The PDK used here is IHP SG13G2 with a modified .lib file: the timing, capacitance and power values were changed, while the .lef, .gds and wire RC files are unchanged. All results below are for the modified .lib, and differ from what the original PDK gives.

===== src/rtl/alu_wb_stage.sv =====
// rtl/alu_wb_stage.sv - ALU writeback stage: 2-entry result buffer with per-entry N/Z/C/V and committed flags
// Optional forwarding outputs when ALU_WB_FWD_EN is defined.
module alu_wb_stage #(
  parameter int DATA_W  = 32,
  parameter int RADDR_W = 5
) (
  input  logic               clk,
  input  logic               rst_n,
  input  logic               in_valid,
  output logic               in_ready,
  input  logic [DATA_W-1:0]  in_result,
  input  logic               in_carry,
  input  logic               in_a_msb,
  input  logic               in_b_msb,
  input  logic [2:0]         in_op,
  input  logic [RADDR_W-1:0] in_rd,
  input  logic               in_wen,
  output logic               out_valid,
  input  logic               out_ready,
  output logic               out_we,
  output logic [RADDR_W-1:0] out_rd,
  output logic [DATA_W-1:0]  out_data,
`ifdef ALU_WB_FWD_EN
  output logic               fwd_valid,
  output logic [RADDR_W-1:0] fwd_rd,
  output logic [DATA_W-1:0]  fwd_data,
`endif
  output logic [3:0]         flags
);

  logic [1:0]         count;
  logic               wr_ptr, rd_ptr;
  logic               rdy_en;
  logic [DATA_W-1:0]  mem_data [2];
  logic [RADDR_W-1:0] mem_rd   [2];
  logic               mem_we   [2];
  logic [3:0]         mem_flg  [2];

  logic               push, pop;
  logic               res_msb;
  logic               flg_c, flg_v;
  logic [3:0]         new_flg;

  // rdy_en keeps in_ready low through reset and rises on the first edge after release
  assign in_ready  = rdy_en && (count != 2'd2);
  assign out_valid = (count != 2'd0);
  assign push      = in_valid && in_ready;
  assign pop       = out_valid && out_ready;

  assign out_we   = out_valid ? mem_we[rd_ptr]   : 1'b0;
  assign out_rd   = out_valid ? mem_rd[rd_ptr]   : '0;
  assign out_data = out_valid ? mem_data[rd_ptr] : '0;

  always_comb begin
    res_msb = in_result[DATA_W-1];
    flg_c   = 1'b0;
    flg_v   = 1'b0;
    case (in_op)
      3'b000: begin
        flg_c = in_carry;
        flg_v = (in_a_msb == in_b_msb) && (res_msb != in_a_msb);
      end
      3'b001: begin
        flg_c = in_carry;
        flg_v = (in_a_msb != in_b_msb) && (res_msb != in_a_msb);
      end
      default: begin
        flg_c = 1'b0;
        flg_v = 1'b0;
      end
    endcase
    new_flg = {res_msb, (in_result == '0), flg_c, flg_v};
  end

  always_ff @(posedge clk or negedge rst_n) begin
    if (!rst_n) begin
      count  <= 2'd0;
      wr_ptr <= 1'b0;
      rd_ptr <= 1'b0;
      rdy_en <= 1'b0;
      flags  <= 4'b0000;
      for (int i = 0; i < 2; i++) begin
        mem_data[i] <= '0;
        mem_rd[i]   <= '0;
        mem_we[i]   <= 1'b0;
        mem_flg[i]  <= 4'b0000;
      end
    end else begin
      rdy_en <= 1'b1;
      if (push) begin
        mem_data[wr_ptr] <= in_result;
        mem_rd[wr_ptr]   <= in_rd;
        mem_we[wr_ptr]   <= in_wen && (in_rd != '0);
        mem_flg[wr_ptr]  <= new_flg;
        wr_ptr           <= ~wr_ptr;
      end
      if (pop) begin
        flags  <= mem_flg[rd_ptr];
        rd_ptr <= ~rd_ptr;
      end
      case ({push, pop})
        2'b10:   count <= count + 2'd1;
        2'b01:   count <= count - 2'd1;
        default: count <= count;
      endcase
    end
  end

`ifdef ALU_WB_FWD_EN
  // Youngest entry sits just behind the write pointer
  assign fwd_valid = out_valid && mem_we[~wr_ptr];
  assign fwd_rd    = fwd_valid ? mem_rd[~wr_ptr]   : '0;
  assign fwd_data  = fwd_valid ? mem_data[~wr_ptr] : '0;
`endif

endmodule


===== config.mk =====
export PLATFORM = ihp-sg13g2
export DESIGN_NAME = alu_wb_stage
export DESIGN_NICKNAME = d
export VERILOG_FILES = /design/src/rtl/alu_wb_stage.sv
export SDC_FILE = /design/constraint.sdc
export NUM_CORES = 1
export LEC_CHECK = 0
export BUFFER_PORTS_ARGS = -buffer_cell sg13g2_buf_2
export CAP_MARGIN = 0
export CORE_ASPECT_RATIO = 1.75
export CORE_MARGIN = 20
export CORE_UTILIZATION = 55
export DETAILED_ROUTE_END_ITERATION = 7
export LIB_FILES = /design/modified/sg13g2_stdcell_typ_1p20V_25C.lib
export PLACE_DENSITY = 0.82
export SLEW_MARGIN = 25
export SYNTH_ARGS = -nofsm -noshare
export SYNTH_HDL_FRONTEND = slang
export SYNTH_SLANG_ARGS = --single-unit

===== constraint.sdc =====
create_clock -name clk -period 1.21 [get_ports clk]
set_input_delay 0.0605 -clock clk [delete_from_list [all_inputs] [get_ports clk]]
set_output_delay 0.0605 -clock clk [all_outputs]
set_load 0.05 [all_outputs]

===== ihp-sg13g2_excerpts/config.mk =====
# From ihp-sg13g2/config.mk (excerpt)
# The design's config.mk overrides what is set with ?=.
export DONT_USE_CELLS += \
sg13g2_lgcp_1 \
sg13g2_sighold \
sg13g2_slgcp_1 \
sg13g2_dfrbp_2
export IO_PLACER_V ?= Metal2
export IO_PLACER_H ?= Metal3
export CORE_MARGIN ?= 17.5
export PLACE_DENSITY ?= 0.65
export MIN_ROUTING_LAYER    ?= Metal2
export MAX_ROUTING_LAYER    ?= Metal5

===== ihp-sg13g2_excerpts/tech.lef =====
# From ihp-sg13g2/lef/sg13g2_tech.lef (excerpt)
LAYER Metal1
  TYPE ROUTING ;
  DIRECTION HORIZONTAL ;
  PITCH 0.42 ;
  WIDTH 0.16 ;
END Metal1
LAYER Metal2
  TYPE ROUTING ;
  DIRECTION VERTICAL ;
  PITCH 0.48 ;
  WIDTH 0.20 ;
END Metal2
LAYER Metal3
  TYPE ROUTING ;
  DIRECTION HORIZONTAL ;
  PITCH 0.42 ;
  WIDTH 0.20 ;
END Metal3
LAYER Metal4
  TYPE ROUTING ;
  DIRECTION VERTICAL ;
  PITCH 0.48 ;
  WIDTH 0.20 ;
END Metal4
LAYER Metal5
  TYPE ROUTING ;
  DIRECTION HORIZONTAL ;
  PITCH 0.42 ;
  WIDTH 0.20 ;
END Metal5
# From ihp-sg13g2/lef/sg13g2_stdcell.lef (excerpt)
SITE CoreSite
  CLASS CORE ;
  SIZE 0.48 BY 3.78 ;
END CoreSite

===== ihp-sg13g2_excerpts/setRC.tcl =====
# From ihp-sg13g2/setRC.tcl (excerpt)
# Resistance in kohm and capacitance in pF, per um of wire. Final timing uses extracted values instead.
set_layer_rc -layer Metal2 -resistance 2.53519E-03 -capacitance 1.69121E-04
set_layer_rc -layer Metal3 -resistance 1.54329E-03 -capacitance 1.82832E-04
set_layer_rc -layer Metal4 -resistance 6.31424E-04 -capacitance 1.66454E-04
set_layer_rc -layer Metal5 -resistance 6.84051E-04 -capacitance 8.57431E-05
set_wire_rc -signal -resistance 2.07259E-03 -capacitance 1.73072E-04
set_wire_rc -clock -resistance 2.48603E-03 -capacitance 1.44812E-04

===== ihp-sg13g2_excerpts/modified/cells.lib =====
/* modified .lib (not the original values) */
/* An excerpt, not the whole library; the values are the modified ones that the flow read. It holds,
   for a selection of cell families, the type with the most instances after synthesis of run 1. It
   also covers part of the worst setup path after synthesis of run 1. Delay tables are given for
   some arcs of that path, cut to the rows and columns near its slews and loads. Further tables are
   examples, with their first few index points only. Everything else is left out. */
/* /design/modified/sg13g2_stdcell_typ_1p20V_25C.lib (modified) */
library (sg13g2_stdcell_typ_1p20V_25C) {
  delay_model : table_lookup;
  capacitive_load_unit (1,pf);
  leakage_power_unit : "1pW";
  time_unit : "1ns";
  voltage_unit : "1V";
  nom_voltage : 1.2;
  power_lut_template (POWER_7x7ds1) {
    variable_1 : input_transition_time;
    variable_2 : total_output_net_capacitance;
  }
  lu_table_template (TIMING_DELAY_7x7ds1) {
    variable_1 : input_net_transition;
    variable_2 : total_output_net_capacitance;
  }
  power_lut_template (passive_POWER_7x1ds1) {
    variable_1 : input_transition_time;
  }
  cell (sg13g2_a21oi_1) {
    area : 9.072;
    cell_leakage_power : 321.68;
    pin (Y) {
      direction : "output";
      function : "!((A1*A2)+B1)";
      timing () {
        related_pin : "A1";
        timing_sense : negative_unate;
        timing_type : combinational;
        cell_rise (TIMING_DELAY_7x7ds1) {
          index_1 ("0.0186, 0.0966");
          index_2 ("0.0234, 0.039, 0.0648");
          values ( \
            "0.19836, 0.298297, 0.463586", \
            "0.23439, 0.334797, 0.500358" \
          );
        }
      }
      internal_power () {
        related_pin : "B1";
        rise_power (POWER_7x7ds1) {
          index_1 ("0.0186, 0.0966");
          index_2 ("0.001, 0.0234");
          values ( \
            "0.0029985, 0.00359676", \
            "0.00291902, 0.00326401" \
          );
        }
      }
    }
    pin (A1) {
      direction : "input";
      capacitance : 0.0020796;
    }
    pin (A2) {
      direction : "input";
      capacitance : 0.00210415;
    }
    pin (B1) {
      direction : "input";
      capacitance : 0.00198602;
    }
  }
  cell (sg13g2_and2_1) {
    area : 9.072;
    cell_leakage_power : 225.68;
    pin (X) {
      direction : "output";
      function : "(A*B)";
      timing () {
        related_pin : "A";
        timing_sense : positive_unate;
        timing_type : combinational;
        cell_rise (TIMING_DELAY_7x7ds1) {
          index_1 ("0.0186, 0.0966");
          index_2 ("0.001, 0.0234");
          values ( \
            "0.0815459, 0.166151", \
            "0.121139, 0.206941" \
          );
        }
      }
    }
    pin (A) {
      direction : "input";
      capacitance : 0.00249171;
    }
    pin (B) {
      direction : "input";
      capacitance : 0.0024854;
    }
  }
  cell (sg13g2_buf_1) {
    area : 7.2576;
    cell_leakage_power : 248.213;
    pin (X) {
      direction : "output";
      function : "A";
      timing () {
        related_pin : "A";
        timing_sense : positive_unate;
        timing_type : combinational;
        cell_rise (TIMING_DELAY_7x7ds1) {
          index_1 ("0.0186, 0.0966, 0.174");
          index_2 ("0.001, 0.0234");
          values ( \
            "0.0407547, 0.0945583", \
            "0.0680389, 0.122367", \
            "0.0851062, 0.140039" \
          );
        }
      }
    }
    pin (A) {
      direction : "input";
      capacitance : 0.00167491;
    }
  }
  cell (sg13g2_buf_2) {
    area : 9.072;
    pin (X) {
      direction : "output";
      function : "A";
      timing () {
        related_pin : "A";
        timing_sense : positive_unate;
        timing_type : combinational;
        cell_rise (TIMING_DELAY_7x7ds1) {
          index_1 ("0.0186, 0.0966");
          index_2 ("0.001, 0.0468");
          values ( \
            "0.045976, 0.103486", \
            "0.0766769, 0.135073" \
          );
        }
      }
    }
    pin (A) {
      direction : "input";
      capacitance : 0.00193825;
    }
  }
  cell (sg13g2_dfrbpq_1) {
    area : 48.9888;
    cell_leakage_power : 857.667;
    pin (Q) {
      direction : "output";
      function : "IQ";
      timing () {
        related_pin : "CLK";
        timing_sense : non_unate;
        timing_type : rising_edge;
        cell_rise (TIMING_DELAY_7x7ds1) {
          index_1 ("0.0186, 0.0966, 0.174");
          index_2 ("0.001, 0.0234");
          values ( \
            "0.121923, 0.172814", \
            "0.151229, 0.202568", \
            "0.171251, 0.222495" \
          );
        }
      }
    }
    pin (CLK) {
      direction : "input";
      capacitance : 0.00229883;
      internal_power () {
        rise_power (passive_POWER_7x1ds1) {
          index_1 ("0.0186, 0.0966");
          values ( \
            "0.0101631, 0.00980766" \
          );
        }
      }
    }
    pin (D) {
      direction : "input";
      capacitance : 0.00117828;
    }
    pin (RESET_B) {
      direction : "input";
      capacitance : 0.00422193;
    }
    ff (IQ,IQN) {
      clear : "RESET_B'";
      clocked_on : "CLK";
      next_state : "D";
    }
  }
  cell (sg13g2_inv_1) {
    area : 5.4432;
    cell_leakage_power : 102.695;
    pin (Y) {
      direction : "output";
      function : "!(A)";
      timing () {
        related_pin : "A";
        timing_sense : negative_unate;
        timing_type : combinational;
        cell_rise (TIMING_DELAY_7x7ds1) {
          index_1 ("0.0186, 0.0966, 0.174");
          index_2 ("0.001, 0.0234");
          values ( \
            "0.0141896, 0.0585789", \
            "0.027485, 0.0878915", \
            "0.0341269, 0.111111" \
          );
        }
      }
    }
    pin (A) {
      direction : "input";
      capacitance : 0.00220794;
    }
  }
  cell (sg13g2_mux2_1) {
    area : 18.144;
    cell_leakage_power : 623.238;
    pin (X) {
      direction : "output";
      function : "(!S*A0)+(S*A1)";
      timing () {
        related_pin : "A0";
        timing_sense : positive_unate;
        timing_type : combinational;
        cell_rise (TIMING_DELAY_7x7ds1) {
          index_1 ("0.0186, 0.0966, 0.174");
          index_2 ("0.001, 0.0234");
          values ( \
            "0.0629876, 0.119291", \
            "0.0913016, 0.14787", \
            "0.110569, 0.16785" \
          );
        }
      }
      internal_power () {
        related_pin : "S";
        rise_power (POWER_7x7ds1) {
          index_1 ("0.0186, 0.0966, 0.174");
          index_2 ("0.001, 0.0234, 0.039");
          values ( \
            "0.0115275, 0.0120109, 0.0120458", \
            "0.0114115, 0.0118703, 0.0119445", \
            "0.0113719, 0.0117408, 0.011819" \
          );
        }
      }
    }
    pin (A0) {
      direction : "input";
      capacitance : 0.0020298;
    }
    pin (A1) {
      direction : "input";
      capacitance : 0.00210577;
    }
    pin (S) {
      direction : "input";
      capacitance : 0.00368673;
    }
  }
  cell (sg13g2_nand2_1) {
    area : 7.2576;
    cell_leakage_power : 186.052;
    pin (Y) {
      direction : "output";
      function : "!(A*B)";
      timing () {
        related_pin : "A";
        timing_sense : negative_unate;
        timing_type : combinational;
        cell_fall (TIMING_DELAY_7x7ds1) {
          index_1 ("0.0186, 0.0966");
          index_2 ("0.001, 0.0234, 0.039");
          values ( \
            "0.020803, 0.085658, 0.129639", \
            "0.0365225, 0.114263, 0.158822" \
          );
        }
      }
    }
    pin (A) {
      direction : "input";
      capacitance : 0.00251076;
    }
    pin (B) {
      direction : "input";
      capacitance : 0.00259096;
    }
  }
  cell (sg13g2_nor4_1) {
    area : 10.8864;
    cell_leakage_power : 188.55;
    pin (Y) {
      direction : "output";
      function : "!(A+B+C+D)";
      timing () {
        related_pin : "A";
        timing_sense : negative_unate;
        timing_type : combinational;
        cell_rise (TIMING_DELAY_7x7ds1) {
          index_1 ("0.0186, 0.0966");
          index_2 ("0.001, 0.0234");
          values ( \
            "0.123981, 0.409384", \
            "0.151042, 0.43728" \
          );
        }
      }
    }
    pin (A) {
      direction : "input";
      capacitance : 0.00200112;
    }
    pin (B) {
      direction : "input";
      capacitance : 0.00201201;
    }
    pin (C) {
      direction : "input";
      capacitance : 0.00199146;
    }
    pin (D) {
      direction : "input";
      capacitance : 0.00189784;
    }
  }
  cell (sg13g2_o21ai_1) {
    area : 9.072;
    cell_leakage_power : 310.268;
    pin (Y) {
      direction : "output";
      function : "!((A1+A2)*B1)";
      timing () {
        related_pin : "A1";
        timing_sense : negative_unate;
        timing_type : combinational;
        cell_rise (TIMING_DELAY_7x7ds1) {
          index_1 ("0.0186, 0.0966, 0.174");
          index_2 ("0.001, 0.0234");
          values ( \
            "0.0701836, 0.234808", \
            "0.100116, 0.268834", \
            "0.119578, 0.297953" \
          );
        }
      }
    }
    pin (A1) {
      direction : "input";
      capacitance : 0.0034727;
    }
    pin (A2) {
      direction : "input";
      capacitance : 0.00344082;
    }
    pin (B1) {
      direction : "input";
      capacitance : 0.00330592;
    }
  }
  cell (sg13g2_or4_1) {
    area : 14.5152;
    cell_leakage_power : 212.226;
    pin (X) {
      direction : "output";
      function : "(A+B+C+D)";
      timing () {
        related_pin : "A";
        timing_sense : positive_unate;
        timing_type : combinational;
        cell_rise (TIMING_DELAY_7x7ds1) {
          index_1 ("0.0186, 0.0966");
          index_2 ("0.001, 0.0234");
          values ( \
            "0.0520135, 0.105637", \
            "0.0851851, 0.138691" \
          );
        }
      }
    }
    pin (A) {
      direction : "input";
      capacitance : 0.00219967;
    }
    pin (B) {
      direction : "input";
      capacitance : 0.00212258;
    }
    pin (C) {
      direction : "input";
      capacitance : 0.00209473;
    }
    pin (D) {
      direction : "input";
      capacitance : 0.00202495;
    }
  }
  cell (sg13g2_tiehi) {
    area : 7.2576;
    cell_leakage_power : 87.0991;
    pin (L_HI) {
      direction : "output";
      function : "1";
    }
  }
  cell (sg13g2_xnor2_1) {
    area : 14.5152;
    cell_leakage_power : 284.36;
    pin (Y) {
      direction : "output";
      function : "!(A^B)";
      timing () {
        related_pin : "A";
        timing_sense : non_unate;
        timing_type : combinational;
        cell_rise (TIMING_DELAY_7x7ds1) {
          index_1 ("0.0186, 0.0966, 0.174");
          index_2 ("0.001, 0.0234");
          values ( \
            "0.0440608, 0.150996", \
            "0.0663696, 0.177052", \
            "0.0802282, 0.199557" \
          );
        }
      }
    }
    pin (A) {
      direction : "input";
      capacitance : 0.00494718;
    }
    pin (B) {
      direction : "input";
      capacitance : 0.00447771;
    }
  }
}

(results with the modified .lib)
=== Word-level counts from Yosys, hierarchy flattened ===
Index checks and enable logic that the tools add are counted.

* Multiplexer cells: 30
* $add $sub $neg: 2
* Eq/ne operators: 7
* Reduce and logical (&&, ||, !) cells: 13
* Bitwise operators: 4
* Magnitude comparators: 3

{| class="wikitable"
|+ Operator list
! operator !! number
|-
| $mux W32 || 5
|-
| $bwmux W64 || 1
|-
| $demux W32 S1 || 1
|-
| $logic_not A32 Y1 || 1
|-
| $mux W5 || 5
|-
| $mux W4 || 4
|-
| $bwmux W10 || 1
|-
| $bwmux W8 || 1
|-
| $logic_and A1 B1 Y1 || 7
|-
| $mux W1 || 6
|-
| $demux W5 S1 || 1
|-
| $reduce_bool A5 Y1 || 1
|-
| $demux W4 S1 || 1
|-
| $ge A2 B2 Y1 const B || 2
|-
| $not A1 Y2 || 2
|-
| $pmux W2 S2 || 1
|-
| $reduce_bool A2 Y1 || 2
|-
| $eq A3 B1 Y1 const B || 1
|-
| $logic_not A3 Y1 || 1
|-
| $add A2 B1 Y2 const B || 1
|-
| $bwmux W2 || 1
|-
| $eq A2 B1 Y1 const B || 1
|-
| $eq A2 B2 Y1 const B || 1
|-
| $lt A2 B1 Y1 const B || 1
|-
| 8 further kinds || 10
|}

* Word-level logic and storage cells: 72
* Output and inout port bits: 44
* Bits of input ports: 48
* Register bits after elaboration: 93

=== Longest topological paths before layout ===
Gate-level depths: netlist of run 1.

* Depth in word-level cells: 6
* Mapped depth: 6
* Depth with buffers taken out: 5

=== Least setup slack after synthesis of run 1 ===
OpenSTA, ideal clock, no wires.

* Kind: register to output
* From: register rd_ptr
* To: output out_data[10]
* Slack: 0.367 ns
* Cell stages (with the launch flop): 6
* Data arrival time: 0.782 ns
* Cells stage by stage: dfrbpq_1 > buf_1 > buf_2 > buf_2 > nand2_1 > a21oi_1

* Cells in the longest elaborated chain, start to end: 5

{| class="wikitable"
|+ Ends and longest elaborated chain
! element !! RTL line !! RTL
|-
| start, declared || 32 || <nowiki>logic wr_ptr, rd_ptr;</nowiki>
|-
| start signal, assigned || 99 || <nowiki>rd_ptr <= ~rd_ptr;</nowiki>
|-
| $not A1 Y2 (implied by the code) || 52 || <nowiki>assign out_data = out_valid ? mem_data[rd_ptr] : '0;</nowiki>
|-
| $mux W32 (implied by the code) (3 in a row) || 52 ||
|-
| $mux W32 || 52 ||
|-
| end, declared || 22 || <nowiki>output logic [DATA_W-1:0] out_data,</nowiki>
|}

Every way passes these cells. The select of a mux whose other input is x is not followed.

=== Final worst setup path of run 1 ===
* From: register count[0]
* To: output out_data[7]

* Cells in the longest elaborated chain, start to end: 2

{| class="wikitable"
|+ Ends and longest elaborated chain
! element !! RTL line !! RTL
|-
| start, declared || 31 || <nowiki>logic [1:0] count;</nowiki>
|-
| start signal, assigned || 102 || <nowiki>2'b10: count <= count + 2'd1;</nowiki>
|-
| start signal, assigned || 103 || <nowiki>2'b01: count <= count - 2'd1;</nowiki>
|-
| start signal, assigned || 104 || <nowiki>default: count <= count;</nowiki>
|-
| $reduce_bool A2 Y1 || 46 || <nowiki>assign out_valid = (count != 2'd0);</nowiki>
|-
| $mux W32 || 52 ||
|}

Every way passes these cells.

=== Cells and area after synthesis of run 1, for the excerpt's cell types ===
{| class="wikitable"
|+ Cells by type
! cell !! number !! area of all instances (sq um)
|-
| dfrbpq_1 || 91 || 4,458.0
|-
| mux2_1 || 79 || 1,433.4
|-
| nand2_1 || 52 || 377.4
|-
| a21oi_1 || 42 || 381.0
|-
| o21ai_1 || 14 || 127.0
|-
| buf_1 || 11 || 79.8
|-
| nor4_1 || 8 || 87.1
|-
| buf_2 || 4 || 36.3
|-
| and2_1 || 3 || 27.2
|-
| inv_1 || 3 || 16.3
|-
| or4_1 || 1 || 14.5
|-
| xnor2_1 || 1 || 14.5
|-
| tiehi || 1 || 7.3
|-
| types not in the excerpt (12) || 65 || 675.0
|-
| total || 375 || 7,734.8
|}

=== Cell delays on the worst setup path before layout of run 1 ===
OpenSTA, ideal clock, no wires.

* Kind: register to output
* Clock arrival at the launching flip-flop: 0.0000 ns

{| class="wikitable"
|+ Arcs
! cell !! pins !! edge in and out !! input slew (ns) !! fanout !! output load (pF) !! cell delay (ns) !! output arrival (ns)
|-
| dfrbpq_1 || CLK->Q || rise->rise || 0.0000 || 1 || 0.0017 || 0.1165 || 0.1165
|-
| buf_1 || A->X || rise->rise || 0.0155 || 10 || 0.0202 || 0.0858 || 0.2023
|-
| buf_2 || A->X || rise->rise || 0.0745 || 10 || 0.0200 || 0.0921 || 0.2944
|-
| buf_2 || A->X || rise->rise || 0.0440 || 10 || 0.0255 || 0.0868 || 0.3812
|-
| nand2_1 || A->Y || rise->fall || 0.0518 || 1 || 0.0021 || 0.0310 || 0.4122
|-
| a21oi_1 || A1->Y || fall->rise || 0.0216 || 1 || 0.0500 || 0.3702 || 0.7824
|}

* Data arrival time: 0.7824 ns
* Data required time: 1.1495 ns
* Slack: 0.3672 ns

(results with the modified .lib)
==> reports/summary.md, run 1 <==
The biggest area contributor in the post-synthesis netlist is sg13g2_dfrbpq_1. In this run the core area contains 40 standard-cell rows. In the final layout, the multi-input gates occupy 2990 µm². The HPWL after detailed placement is 12,300 µm. From synthesis to final layout, the design area changed by 24.4%. After clock tree synthesis, the clock-pin slew on the worst setup and hold paths is 0.02 ns. The area fraction of the dominant cell type after synthesis came out at 0.576. Counting flops and latches in the post-synthesis netlist gives 91. The sequential cell fraction of total power is 0.471, and the post-synthesis instance area is 7730 µm². Dominant cell by count in the synthesized netlist: sg13g2_dfrbpq_1. The longest clock path from root to sink contains 2 buffers.

The checks that failed: fanout limit. The switching power share of the total came out at 0.261. The core region is 13,500 µm². The number of setup buffers added after CTS is 0. The pre-antenna-repair detailed-routing pass consisted of 4 iterations.

STA puts the critical path data arrival time at 1.01 ns. The run gives 0.573 as the starting density of the core. The netlist uses 25 different library cells. Detailed router's first-iteration violation count: 148. Critical setup path kind: reg -> out. The number of hold-slack violations in the final timing report was 0. Largest vdd supply drop: 7070 µV. Setup repair after global routing left no endpoint under its margin. From bottom edge to top edge, the die measures 197 µm. The filler cells instantiated in the layout total 576. For the pin with the worst max-slew slack, the measured transition is 0.345 ns. The count of nets after finishing is 570, and the quantity of gates resized following cts is 0.

The worst setup path is captured at an output port. Type of the worst min-delay path: in -> reg. The run gives 15,600 µm as the wire length reported by the detailed router. The tool flagged a number of max-cap violations equal to 0. The average instance in the mapped netlist occupies 20.6 µm². In the synthesized netlist, the cells that appear most often are sg13g2_dfrbpq_1, sg13g2_mux2_1, sg13g2_nand2_1, sg13g2_a21oi_1, sg13g2_nand2b_1. Post-layout minimum cycle time: 1.07 ns. The end of the worst register-to-register path was mem_rd[4]. The tools report the fraction of power consumed by combinational cells as 0.308. The clock arrives with 0.00611 ns of skew. Setup slack of the most critical reg-to-reg path: 0.29 ns. Setup violations remaining at the end of the flow were counted as 0. The highest clock rate is 933 MHz. The most used flip-flop cell after synthesis was sg13g2_dfrbpq_1.

For the die area, the log shows 25,500 µm². In the synthesized netlist, the number of instances is 375. Cell total after placement: 492.

Maximum fanout encountered on the critical timing path: 8. For the worst flop-to-flop path, the logic depth is 5. The clock reaches the later pin of the worst-skew pair after 0.21 ns. The Yosys warning count is 1.

The run gives 0.00913 W as the internal power. In this run the static leakage power is 567 nW. The number of top-level pins was 92. The endpoint required time on the critical path was 1.15 ns; the number of antenna violations at the first check in global routing was 0. Ranked by total cell area, the synthesized netlist is headed by sg13g2_dfrbpq_1, sg13g2_mux2_1, sg13g2_a21oi_1. When the netlist entered floorplanning its net count stood at 423.

The ratio of cells with drive above 1 in the final layout is 0.221. The power share of the clock group is 0.221, and the total clock buffers created by CTS is 17. Total inserted antenna cells: 0. Routability-driven placement finished with a final weighted congestion of 0.545. In this run the critical register-to-register path is launched from rdy_en.

The count of nets left with antenna violations once routing finished came out at 0. After detailed routing, the number of remaining DRC violations is 0. The all-layer global routing usage came out at 0.0860. The run gives 0.576 as the share of the yosys chip area belonging to registers. Final hold slack: 0.0211 ns. The critical path starts at count[0].

During tapcell insertion the tool placed 0 well taps. The worst setup path is launched from a flop. In the final layout, flip-flops and latches occupy 4460 µm². The number of clock sinks seen by CTS was 91; the power per standard cell area was 1280 nW/µm². The reported net switching power is 0.00322 W, and the fraction of the cycle the final worst path needs is 0.886. Number of global-route vias before repair: 3,418. The relative slew slack came out at 0.862. The tools report the clock root buffer as sg13g2_buf_8. In the routed layout, each cell is associated on average with a via count of 6.13. The max-fanout violation count is 1, and the remaining global-route overflow is 0. Counting instances, the worst hold path has a depth of 2.

The maximum number of pins on one net before global-route repair is 17. For the first-pass GRT wire length, the log shows 24,000 µm. In the final timing run, aggregate negative setup slack is 0 ns. Destination of the critical timing path: out_data[7].

During placement, the flow inserted port buffers numbering 91. The die is 130 µm wide. TritonCTS built the clock tree. The logs give 3,217 for the number of vias in the routed layout and 4 for the deepest level of the CTS H-tree. The run finished, with violations left.

The routed wirelength normalized by instance count came out at 29.7 µm. The logs give 0 for the number of max-slew violations in the final report and 525 for the final instance count without filler cells.
-- layer usage --
layer   global-route usage  wire length (µm)  vias to the layer above
Metal1                   -                 -                     1663
Metal2               0.244              9170                     1492
Metal3               0.115              6010                       62
Metal4             0.00353               401                        0
Metal5                   0                 0                        -
-- cell type report --
class,count,share of cell area
inverter,3,0.00170
sequential,91,0.463
clock buffer,17,0.0779
timing repair buffer,151,0.143
multi-input combinational,257,0.311
clock inverter,5,0.00283
tie,1,0.000754
-- power by group through the flow --
stage               Sequential [W]  Clock, W  Combinational [W]
finish                     0.00582   0.00272            0.00380
floorplan                  0.00571         0            0.00279
CTS                        0.00582   0.00275            0.00383
global route               0.00590   0.00286            0.00409
global placement           0.00579         0            0.00368
detailed placement         0.00584         0            0.00378
-- placed cells by master (no fill, tap or decap), types with 11 or more instances in the layout --
cell	count
sg13g2_buf_16	16
sg13g2_a21oi_1	42
sg13g2_dfrbpq_1	91
sg13g2_o21ai_1	14
sg13g2_nand2_1	52
sg13g2_buf_1	43
sg13g2_dlygate4sd3_1	11
sg13g2_mux2_1	79
sg13g2_nand2b_1	38
sg13g2_buf_2	97
-- cells by family after synthesis --
group,synth area share
xor+xnor,0.00375
simple gates,0.132
buf+inv,0.0357
compound gates,0.0657
mux,0.185
flops,0.576
other cells,0.000938
-- per-stage QoR --
| step | instance area, µm² | setup slack, ns | total power, W | utilization |
|---|---|---|---|---|
| floorplan | 7730 | 0.367 | 0.00851 | - |
| global placement | 8670 | 0.347 | 0.00947 | 0.642 |
| detailed placement | 8670 | 0.298 | 0.00961 | 0.642 |
| CTS | 9590 | 0.128 | 0.0124 | 0.710 |
| global route | 9620 | 0.0181 | 0.0129 | 0.713 |
| finish | 9620 | 0.138 | 0.0124 | 0.713 |
-- sequential cells by signal, summed over array words and instances, names as in the netlist --
name      count
mem_rd       10
count         2
wr_ptr        1
rdy_en        1
mem_data     62
flags         4
mem_we        2
rd_ptr        1
mem_flg       8
-- worst min-delay path by stage --
stage	start	end	slack [ns]
after CTS	in_result[1]	mem_data[1]	0.0003
after floorplan	rst_n	count[0]	0.14
final	in_rd[2]	mem_rd[7]	0.02
after global routing	in_result[15]	mem_data[47]	0.002
after global placement	mem_flg[4]	mem_flg[4]	0.21
after detailed placement	flags[1]	flags[1]	0.22
-- critical path, cell delays in order, from the launching register on --
cell             delay [ns]
sg13g2_dfrbpq_1        0.16
sg13g2_nor2_1          0.15
sg13g2_buf_1           0.16
sg13g2_buf_1           0.15
sg13g2_a21oi_1         0.07
sg13g2_buf_2           0.12
-- timing repair --
item / 4_1_cts / 5_1_grt
hold buffers: 9 / 2
hold endpoints to repair: 12 / 2
endpoints found under the setup margin: 0 / 0
Note: power is estimated with default switching activity, not from simulation.
==> run 2: changes to the inputs <==
- ABC_AREA: not set -> 1
- PLACE_DENSITY: 0.82 -> 0.81
(results with the modified .lib)
==> run 2 against run 1 <==
  * The run still ends with fanout limit unresolved
  * Sequential power hardly changed
  * First-iteration DRC count rose by 45%
  * Flip-flop and latch count is the same
  * Fmax increased by 0.84%
  * Total power is 12% higher
  * Global-route usage down 0.15 points
  * Register-to-register slack hardly changed
  * Setup slack better by 0.0089 ns
  * Largest power group unchanged
  * Highest routed layer unchanged
==> reports/summary.md, run 2 <==
The share of the yosys chip area belonging to registers is 0.509. In this run the standard cell core region covers 15,400 µm². For the number of global-route vias before repair, the log shows 4,007. The number of register bits inferred by synthesis is 91, and the count of mapped cells out of synthesis is 563. The overall die width was 135 µm; the deepest level of the CTS H-tree was 4. On the critical path, the stage with the largest delay is an instance of sg13g2_dfrbpq_1.

The first global-routing pass estimated 26,200 µm of wire. The maximum fanout encountered on the critical timing path was 8; the number of well taps was 0. The final reports fail on fanout limit. At the worst endpoint, the required time is 1.15 ns. For this design the ratio of total power to cell area is 1390 nW/µm². The run finished, with violations left. For the largest vdd supply drop, the log shows 11,700 µV.

In the routed design, unresolved DRC markers number 0. Summed over all cells, the static leakage comes to 682 nW. The cell with the most instances on the worst path was sg13g2_buf_1. The most used flip-flop cell after synthesis is sg13g2_dfrbpq_1.

After routing, the total negative slack on setup checks comes to 0 ns. The number of buffers inserted to repair setup after CTS is 0. For the pin with the worst max-slew slack, the measured transition is 0.212 ns. The area added between synthesis and finish came out at 14.2%. The most common cell after layout, fill and taps aside is sg13g2_nand2_1.

CTS saw 91 sinks. For the Metal3 track utilization from global routing, the log shows 0.109. The min-delay analysis places its worst path in the category in -> reg. The post-layout minimum cycle time is 1.06 ns.

Leaving out fill and tap cells, the most frequent cells in the layout are sg13g2_nand2_1, sg13g2_buf_2, sg13g2_dfrbpq_1. The flip-flop count of the largest register after layout is 62. The average instance in the mapped netlist occupies 15.6 µm². For the number of antenna violations at the first check in global routing, the log shows 0. For the number of hold buffers added after cts, the log shows 0. Pin placement for this block handled 92 I/O pins.

The tools report the relative slew slack as 0.916. The global-route track usage on Metal2 was 0.244. The element type at the critical path end is an output port. Across the run, the number of max-cap violations was 0. In the final design database the tool counted 749 nets. The run gives 17 as the total clock buffers created by CTS. By instance count, the leading cell after synthesis is sg13g2_nand2_1. TritonCTS built the clock tree. The fraction of the cycle the final worst path needs was 0.878. Timing would allow up to 941 MHz. Signal arrival time at the worst endpoint: 1.00 ns. The tools report the distinct cell type count of the synthesized netlist as 18. The Yosys warning count was 1; the post-synthesis instance area was 8760 µm².

The largest registers in the layout are mem_data: 62 flops, mem_rd: 10 flops, mem_flg: 8 flops. The die covers 28,000 µm². The routed design has 16,800 µm of wire. The tools report the site row count as 43. The logs give 0.000837 for the Metal4 global-route usage and 0 for the setup violation total in the final timing report. The critical path is of the reg -> out type. The number of antenna diodes in the final layout is 0.

After the first detailed-routing iteration, the DRC count stood at 215. The run gives 0.567 as the starting density of the core. The count of nets left with antenna violations once routing finished came out at 0. The total power of the final layout was 0.0139 W. The max-fanout violation count is 1. The clock root buffer is sg13g2_buf_8. The global routing's busiest layer was Metal2. The run gives 0 as the number of max-slew violations in the final report.

Counting instances in the post-synthesis netlist gives the leading cell types as sg13g2_nand2_1, sg13g2_dfrbpq_1, sg13g2_inv_1, sg13g2_o21ai_1, sg13g2_nand2b_1. The ratio of cells with drive above 1 in the final layout works out to 0.168. Setup repair after global routing left no endpoint under its margin.

Sorting the synthesized cells by area gives the leading types as sg13g2_dfrbpq_1, sg13g2_nand2_1, sg13g2_o21ai_1. The clock latency reported for the late side of the worst-skew pair came out at 0.20 ns. The remaining global-route overflow was 0; the detailed placer's ending HPWL was 13,500 µm. For the all-layer global routing usage, the log shows 0.0845. The largest area contributor in the netlist is sg13g2_dfrbpq_1. Register containing the most flip-flops in the final layout: mem_data. The die extent in y is 207 µm. After clock tree synthesis, the clock-pin slew on the worst setup and hold paths is 0.02 ns. The signal on the critical path passes through nand2b_1 > buf_1 > buf_1 > nand3_1 > inv_1 > buf_2.

Entering global routing, the biggest net connects 17 pins. In this run the tool buffered the top-level ports with 91 buffer cells. When the netlist entered floorplanning its net count stood at 611. The number of hold-slack violations in the final timing report is 0. The routed layout has 4,051 vias. The via density per instance is 5.75, and the area fraction of the dominant cell type after synthesis is 0.509. The clock passes through at most 2 buffers.

The congestion estimate from routability-driven global placement came to 0.522. On the final layout, the worst clock skew is 0.00285 ns. The delay of the slowest critical-path stage was 0.18 ns; the routed wirelength normalized by instance count was 23.9 µm. The first TritonRoute pass finished after 4 iterations. Counting the fill cells in the layout gives 803. The quantity of gates resized following cts is 0. STA classifies the critical path startpoint as a flop.
-- run 2: final timing paths --
check	from	end	slack (ns)	depth (start not counted)
worst min-delay path	in_carry	mem_flg[5]	0.02	3
min in group asynchronous	rst_n	mem_data[53]	0.18	2
worst max register to register	count[0]	mem_data[53]	0.28	9
worst min register to register	mem_flg[6]	mem_flg[6]	0.21	2
worst max-delay path	count[1]	out_data[6]	0.15	6
max in group asynchronous	rst_n	mem_data[54]	0.77	3
-- run 2: layout make-up --
type | count | area [µm²] | area share
clock buffer | 17 | 749 | 0.0749
multi-input combinational | 350 | 2990 | 0.299
clock inverter | 5 | 27.2 | 0.00272
inverter | 88 | 488 | 0.0488
timing repair buffer | 152 | 1280 | 0.128
tie | 1 | 7.26 | 0.000726
sequential | 91 | 4460 | 0.446
-- run 2: cell families after synthesis --
| group | after synthesis | synth area share |
|---|---|---|
| buffers and inverters | 121 | 0.148 |
| AO/OA/AOI/OAI | 85 | 0.0881 |
| multiplexers | 2 | 0.00414 |
| other | 1 | 0.000829 |
| flip-flops | 91 | 0.509 |
| XOR/XNOR | 4 | 0.00663 |
| AND/OR/NAND/NOR | 259 | 0.243 |
-- run 2: stage by stage --
step	utilization	hold WS (ns)	instance area (µm²)	worst slack, ns	std cells
after detailed placement	0.597	0.205	9220	0.274	682
after global routing	0.647	0.0114	10000	0.0255	704
final	0.647	0.0206	10000	0.147	704
after CTS	0.647	0.00656	10000	0.126	704
after global placement	0.597	0.201	9220	0.373	682
after floorplan	-	0.136	8760	0.487	563
-- run 2: power by group --
group	switching (W)	total, W	internal [W]
sequential	0.000411	0.00584	0.00543
clock	0.000760	0.00275	0.00199
combinational	0.00351	0.00528	0.00177
total	0.00468	0.0139	0.00919
-- run 2: routing by layer --
| layer | part of all wire | wire (µm) | vias up |
|---|---|---|---|
| Metal3 | 0.37 | 6190 | 100 |
| Metal5 | 0 | 0 | - |
| Metal1 | - | - | 2095 |
| Metal4 | 0.025 | 417 | 0 |
| Metal2 | 0.61 | 10200 | 1856 |
-- run 2: critical path, delay by kind of cell, from the launching register on --
kind                   cells  cell delay, ns
flip-flops                 1            0.18
buffers and inverters      4            0.45
AND/OR/NAND/NOR            2            0.18
==> run 3: changes to the inputs <==
- CELL_PAD_IN_SITES_DETAIL_PLACEMENT: not set -> 0
- CELL_PAD_IN_SITES_GLOBAL_PLACEMENT: not set -> 1
- CORE_UTILIZATION: 55 -> 48
- PLACE_DENSITY: 0.81 -> 0.89
(results with the modified .lib)
==> run 3 against run 2 <==
  * Flip-flop and latch count stayed put
  * Final cell count up 0.85%
  * Critical endpoint is now out_data[15]
  * Critical path depth increased by 1
  * The run still ends with fanout limit unresolved
  * Clock skew rose by 0.011 ns
  * Global-route usage down 0.79 points
  * Sequential power about the same
  * Worst hold slack got worse by 0.0027 ns
  * Via count down 3.4%
  * Non-clock buffer count grew 6
  * Clock-buffer cell count unchanged
==> reports/summary.md, run 3 (synthesis gave the netlist of run 2 again) <==
The flow ran to the end, but the final reports show violations. The checks that failed: fanout limit. Dividing the detail-routed wire length by the instance count gives 23.9 µm.

For this design the total switching power over the nets is 0.00464 W. Data on the critical path is required at its endpoint by 1.15 ns. For the number of global-route vias before repair, the log shows 3,921. The number of search-and-repair iterations in the first detailed-routing pass was 4. Fraction of the cycle the final worst path needs: 0.867.

TritonCTS built the clock tree. In the final timing run, aggregate negative setup slack is 0 ns. The overall die width works out to 142 µm. The die covers 31,100 µm². Power share of the clock group: 0.198. The tools report the all-layer global routing usage as 0.0766. Counting instances, the worst hold path has a depth of 3.

The max-fanout violation count is 1, and the area added between synthesis and finish is 14.9%. In this run the standard cell core region covers 17,700 µm². Setup violations remaining at the end of the flow were counted as 0. The number of buffers inserted to repair setup after CTS was 0. The largest registers in the layout are mem_data: 62 flops, mem_rd: 10 flops, mem_flg: 8 flops. Clock-pin slew was measured on the worst setup and hold paths at 0.02 ns.

Buffers inserted during clock tree synthesis total 17. The run gives 92 as the number of top-level pins. Leaving out fill and tap cells, the most frequent cell in the layout is sg13g2_nand2_1. For the number of hold-slack violations in the final timing report, the log shows 0. The worst hold path belongs to the class in -> reg.

The transition at the pin with the smallest max-transition slack was 0.198 ns; the sequential cell fraction of total power was 0.422. For the finished layout, the period the worst path requires is 1.05 ns. After detailed routing, the number of vias per cell comes to 5.51. The run gives 0 as the number of max-slew violations in the final report.

Summing over every cut layer, the via total after detailed routing is 3,914. The tools report the number of clock sinks seen by CTS as 91. In the layout the commonest cells are sg13g2_nand2_1, sg13g2_buf_2, sg13g2_dfrbpq_1.

The starting density of the core is 0.495, and the switching power share of the total is 0.336. Clock skew on the completed layout was measured at 0.0134 ns. The port buffer count is 91.

Element type at the critical path end: an output port. Data arrives at the worst endpoint at 0.99 ns. The logs give 179 for the detailed router's first-iteration violation count and 9240 µm² for the area after detailed placement.

The maximum fanout encountered on the critical timing path is 8, and the cell depth of the worst flop-to-flop path is 8. Ratio of cells with drive above 1 in the final layout: 0.162. During tapcell insertion the tool placed 0 well taps.

The post-detailed-route count of antenna-violating nets came out at 0. More flip-flops sit in one register than any other, and that register is mem_data. Static timing analysis puts the maximum clock frequency at 953 MHz. The nature of the critical path startpoint was a flop. The register with the most flip-flops in the layout has 62 of them. The wire length reported by the detailed router was 17,000 µm; the count of nets after finishing was 755. The tools report the relative slew slack as 0.921. For this design the ratio of total power to cell area is 1370 nW/µm².

The weighted congestion at the end of routability-driven global placement was 0.536. The fraction of power consumed by combinational cells was 0.380; the post-route cell area was 10,100 µm². Remaining global-route overflow: 0.

The worst register-to-register path begins at count[0]. The tool flagged a number of max-cap violations equal to 0. The first global-routing pass estimated 26,100 µm of wire.

Clock root buffer: sg13g2_buf_8. Internal power: 0.00919 W. The logs give 0 for the number of antenna violations at the first check in global routing and 4 for the deepest level of the CTS H-tree. Setup repair after global routing left no endpoint under its margin. The site row count was 46; the maximum number of pins on one net before global-route repair was 17. The tools report the detailed-route DRC error count as 0.

The critical path is of the reg -> out type. In this run the most critical hold path is launched from in_result[21]. In this run the static leakage power is 879 nW.

In this run the critical register-to-register path is captured at mem_data[15]. The HPWL after detailed placement is 13,800 µm. The largest vdd supply drop came out at 12,300 µV. The setup slack of the most critical reg-to-reg path was 0.31 ns; the clock latency reported for the late side of the worst-skew pair was 0.21 ns.

The die extent in y was 219 µm; the total power of the final layout was 0.0138 W. The tools report the maximum clock insertion buffer count as 2. The path with the worst hold slack has its endpoint at mem_data[53].

The number of antenna diodes in the final layout is 0.
[run 3: cell count changes in the layout (fill, tap and decap cells not counted), sizes merged]
cell / delta
dlygate4sd3: +3
buf: +3
[run 3: worst max-delay path: stages (launching register included)]
cell and delay (ns):
sg13g2_dfrbpq_1 0.18, sg13g2_inv_2 0.05, sg13g2_buf_1 0.15, sg13g2_buf_1 0.16
sg13g2_nand2b_1 0.08, sg13g2_nand3_1 0.03, sg13g2_inv_1 0.02, sg13g2_buf_2 0.10
[run 3: worst max-delay path by stage]
stage | start | endpoint | slack, ns | depth (start not counted)
after floorplan | count[1] | out_data[24] | 0.49 | 5
after global routing | rd_ptr | out_data[12] | 0.04 | 7
after detailed placement | count[0] | mem_data[15] | 0.31 | 8
final | rd_ptr | out_data[15] | 0.16 | 7
after global placement | count[1] | out_data[14] | 0.40 | 6
after CTS | rd_ptr | out_data[13] | 0.14 | 7
[run 3: metrics by stage]
stage	util	instances	hold WS, ns	worst slack (ns)
final	0.569	710	0.0179	0.161
after global routing	0.569	710	0.000253	0.0422
after CTS	0.566	707	0.00120	0.140
after detailed placement	0.522	685	0.206	0.309
after global placement	0.522	685	0.202	0.396
after floorplan	-	563	0.136	0.487
[run 3: cell type report]
class,instances,area (µm²)
clock buffers,17,749
flip-flops and latches,91,4460
multi-input cells,350,2990
inverters,88,488
clock inverters,5,27.2
fillers,997,7630
repair buffers,158,1340
tie cells,1,7.26
[run 3: power by group through the flow]
| stage | Clock, W | Combinational, W | Sequential (W) |
|---|---|---|---|
| detailed placement | 0 | 0.00528 | 0.00586 |
| CTS | 0.00278 | 0.00532 | 0.00584 |
| floorplan | 0 | 0.00403 | 0.00577 |
| finish | 0.00274 | 0.00526 | 0.00584 |
| global placement | 0 | 0.00518 | 0.00583 |
| global route | 0.00288 | 0.00574 | 0.00593 |
[run 3: routing by layer]
layer	track usage	vias up	wire length [µm]
Metal2	0.209	1739	9920
Metal5	0	-	7
Metal3	0.109	67	6700
Metal1	-	2104	-
Metal4	0	4	344
[run 3: repair_timing]
| item | 4_1_cts | 5_1_grt |
|---|---|---|
| setup endpoints to repair | 0 | 0 |
| hold buffers | 0 | 3 |
| endpoints found under the hold margin | 0 | 3 |
| gates resized for setup | 0 | 0 |
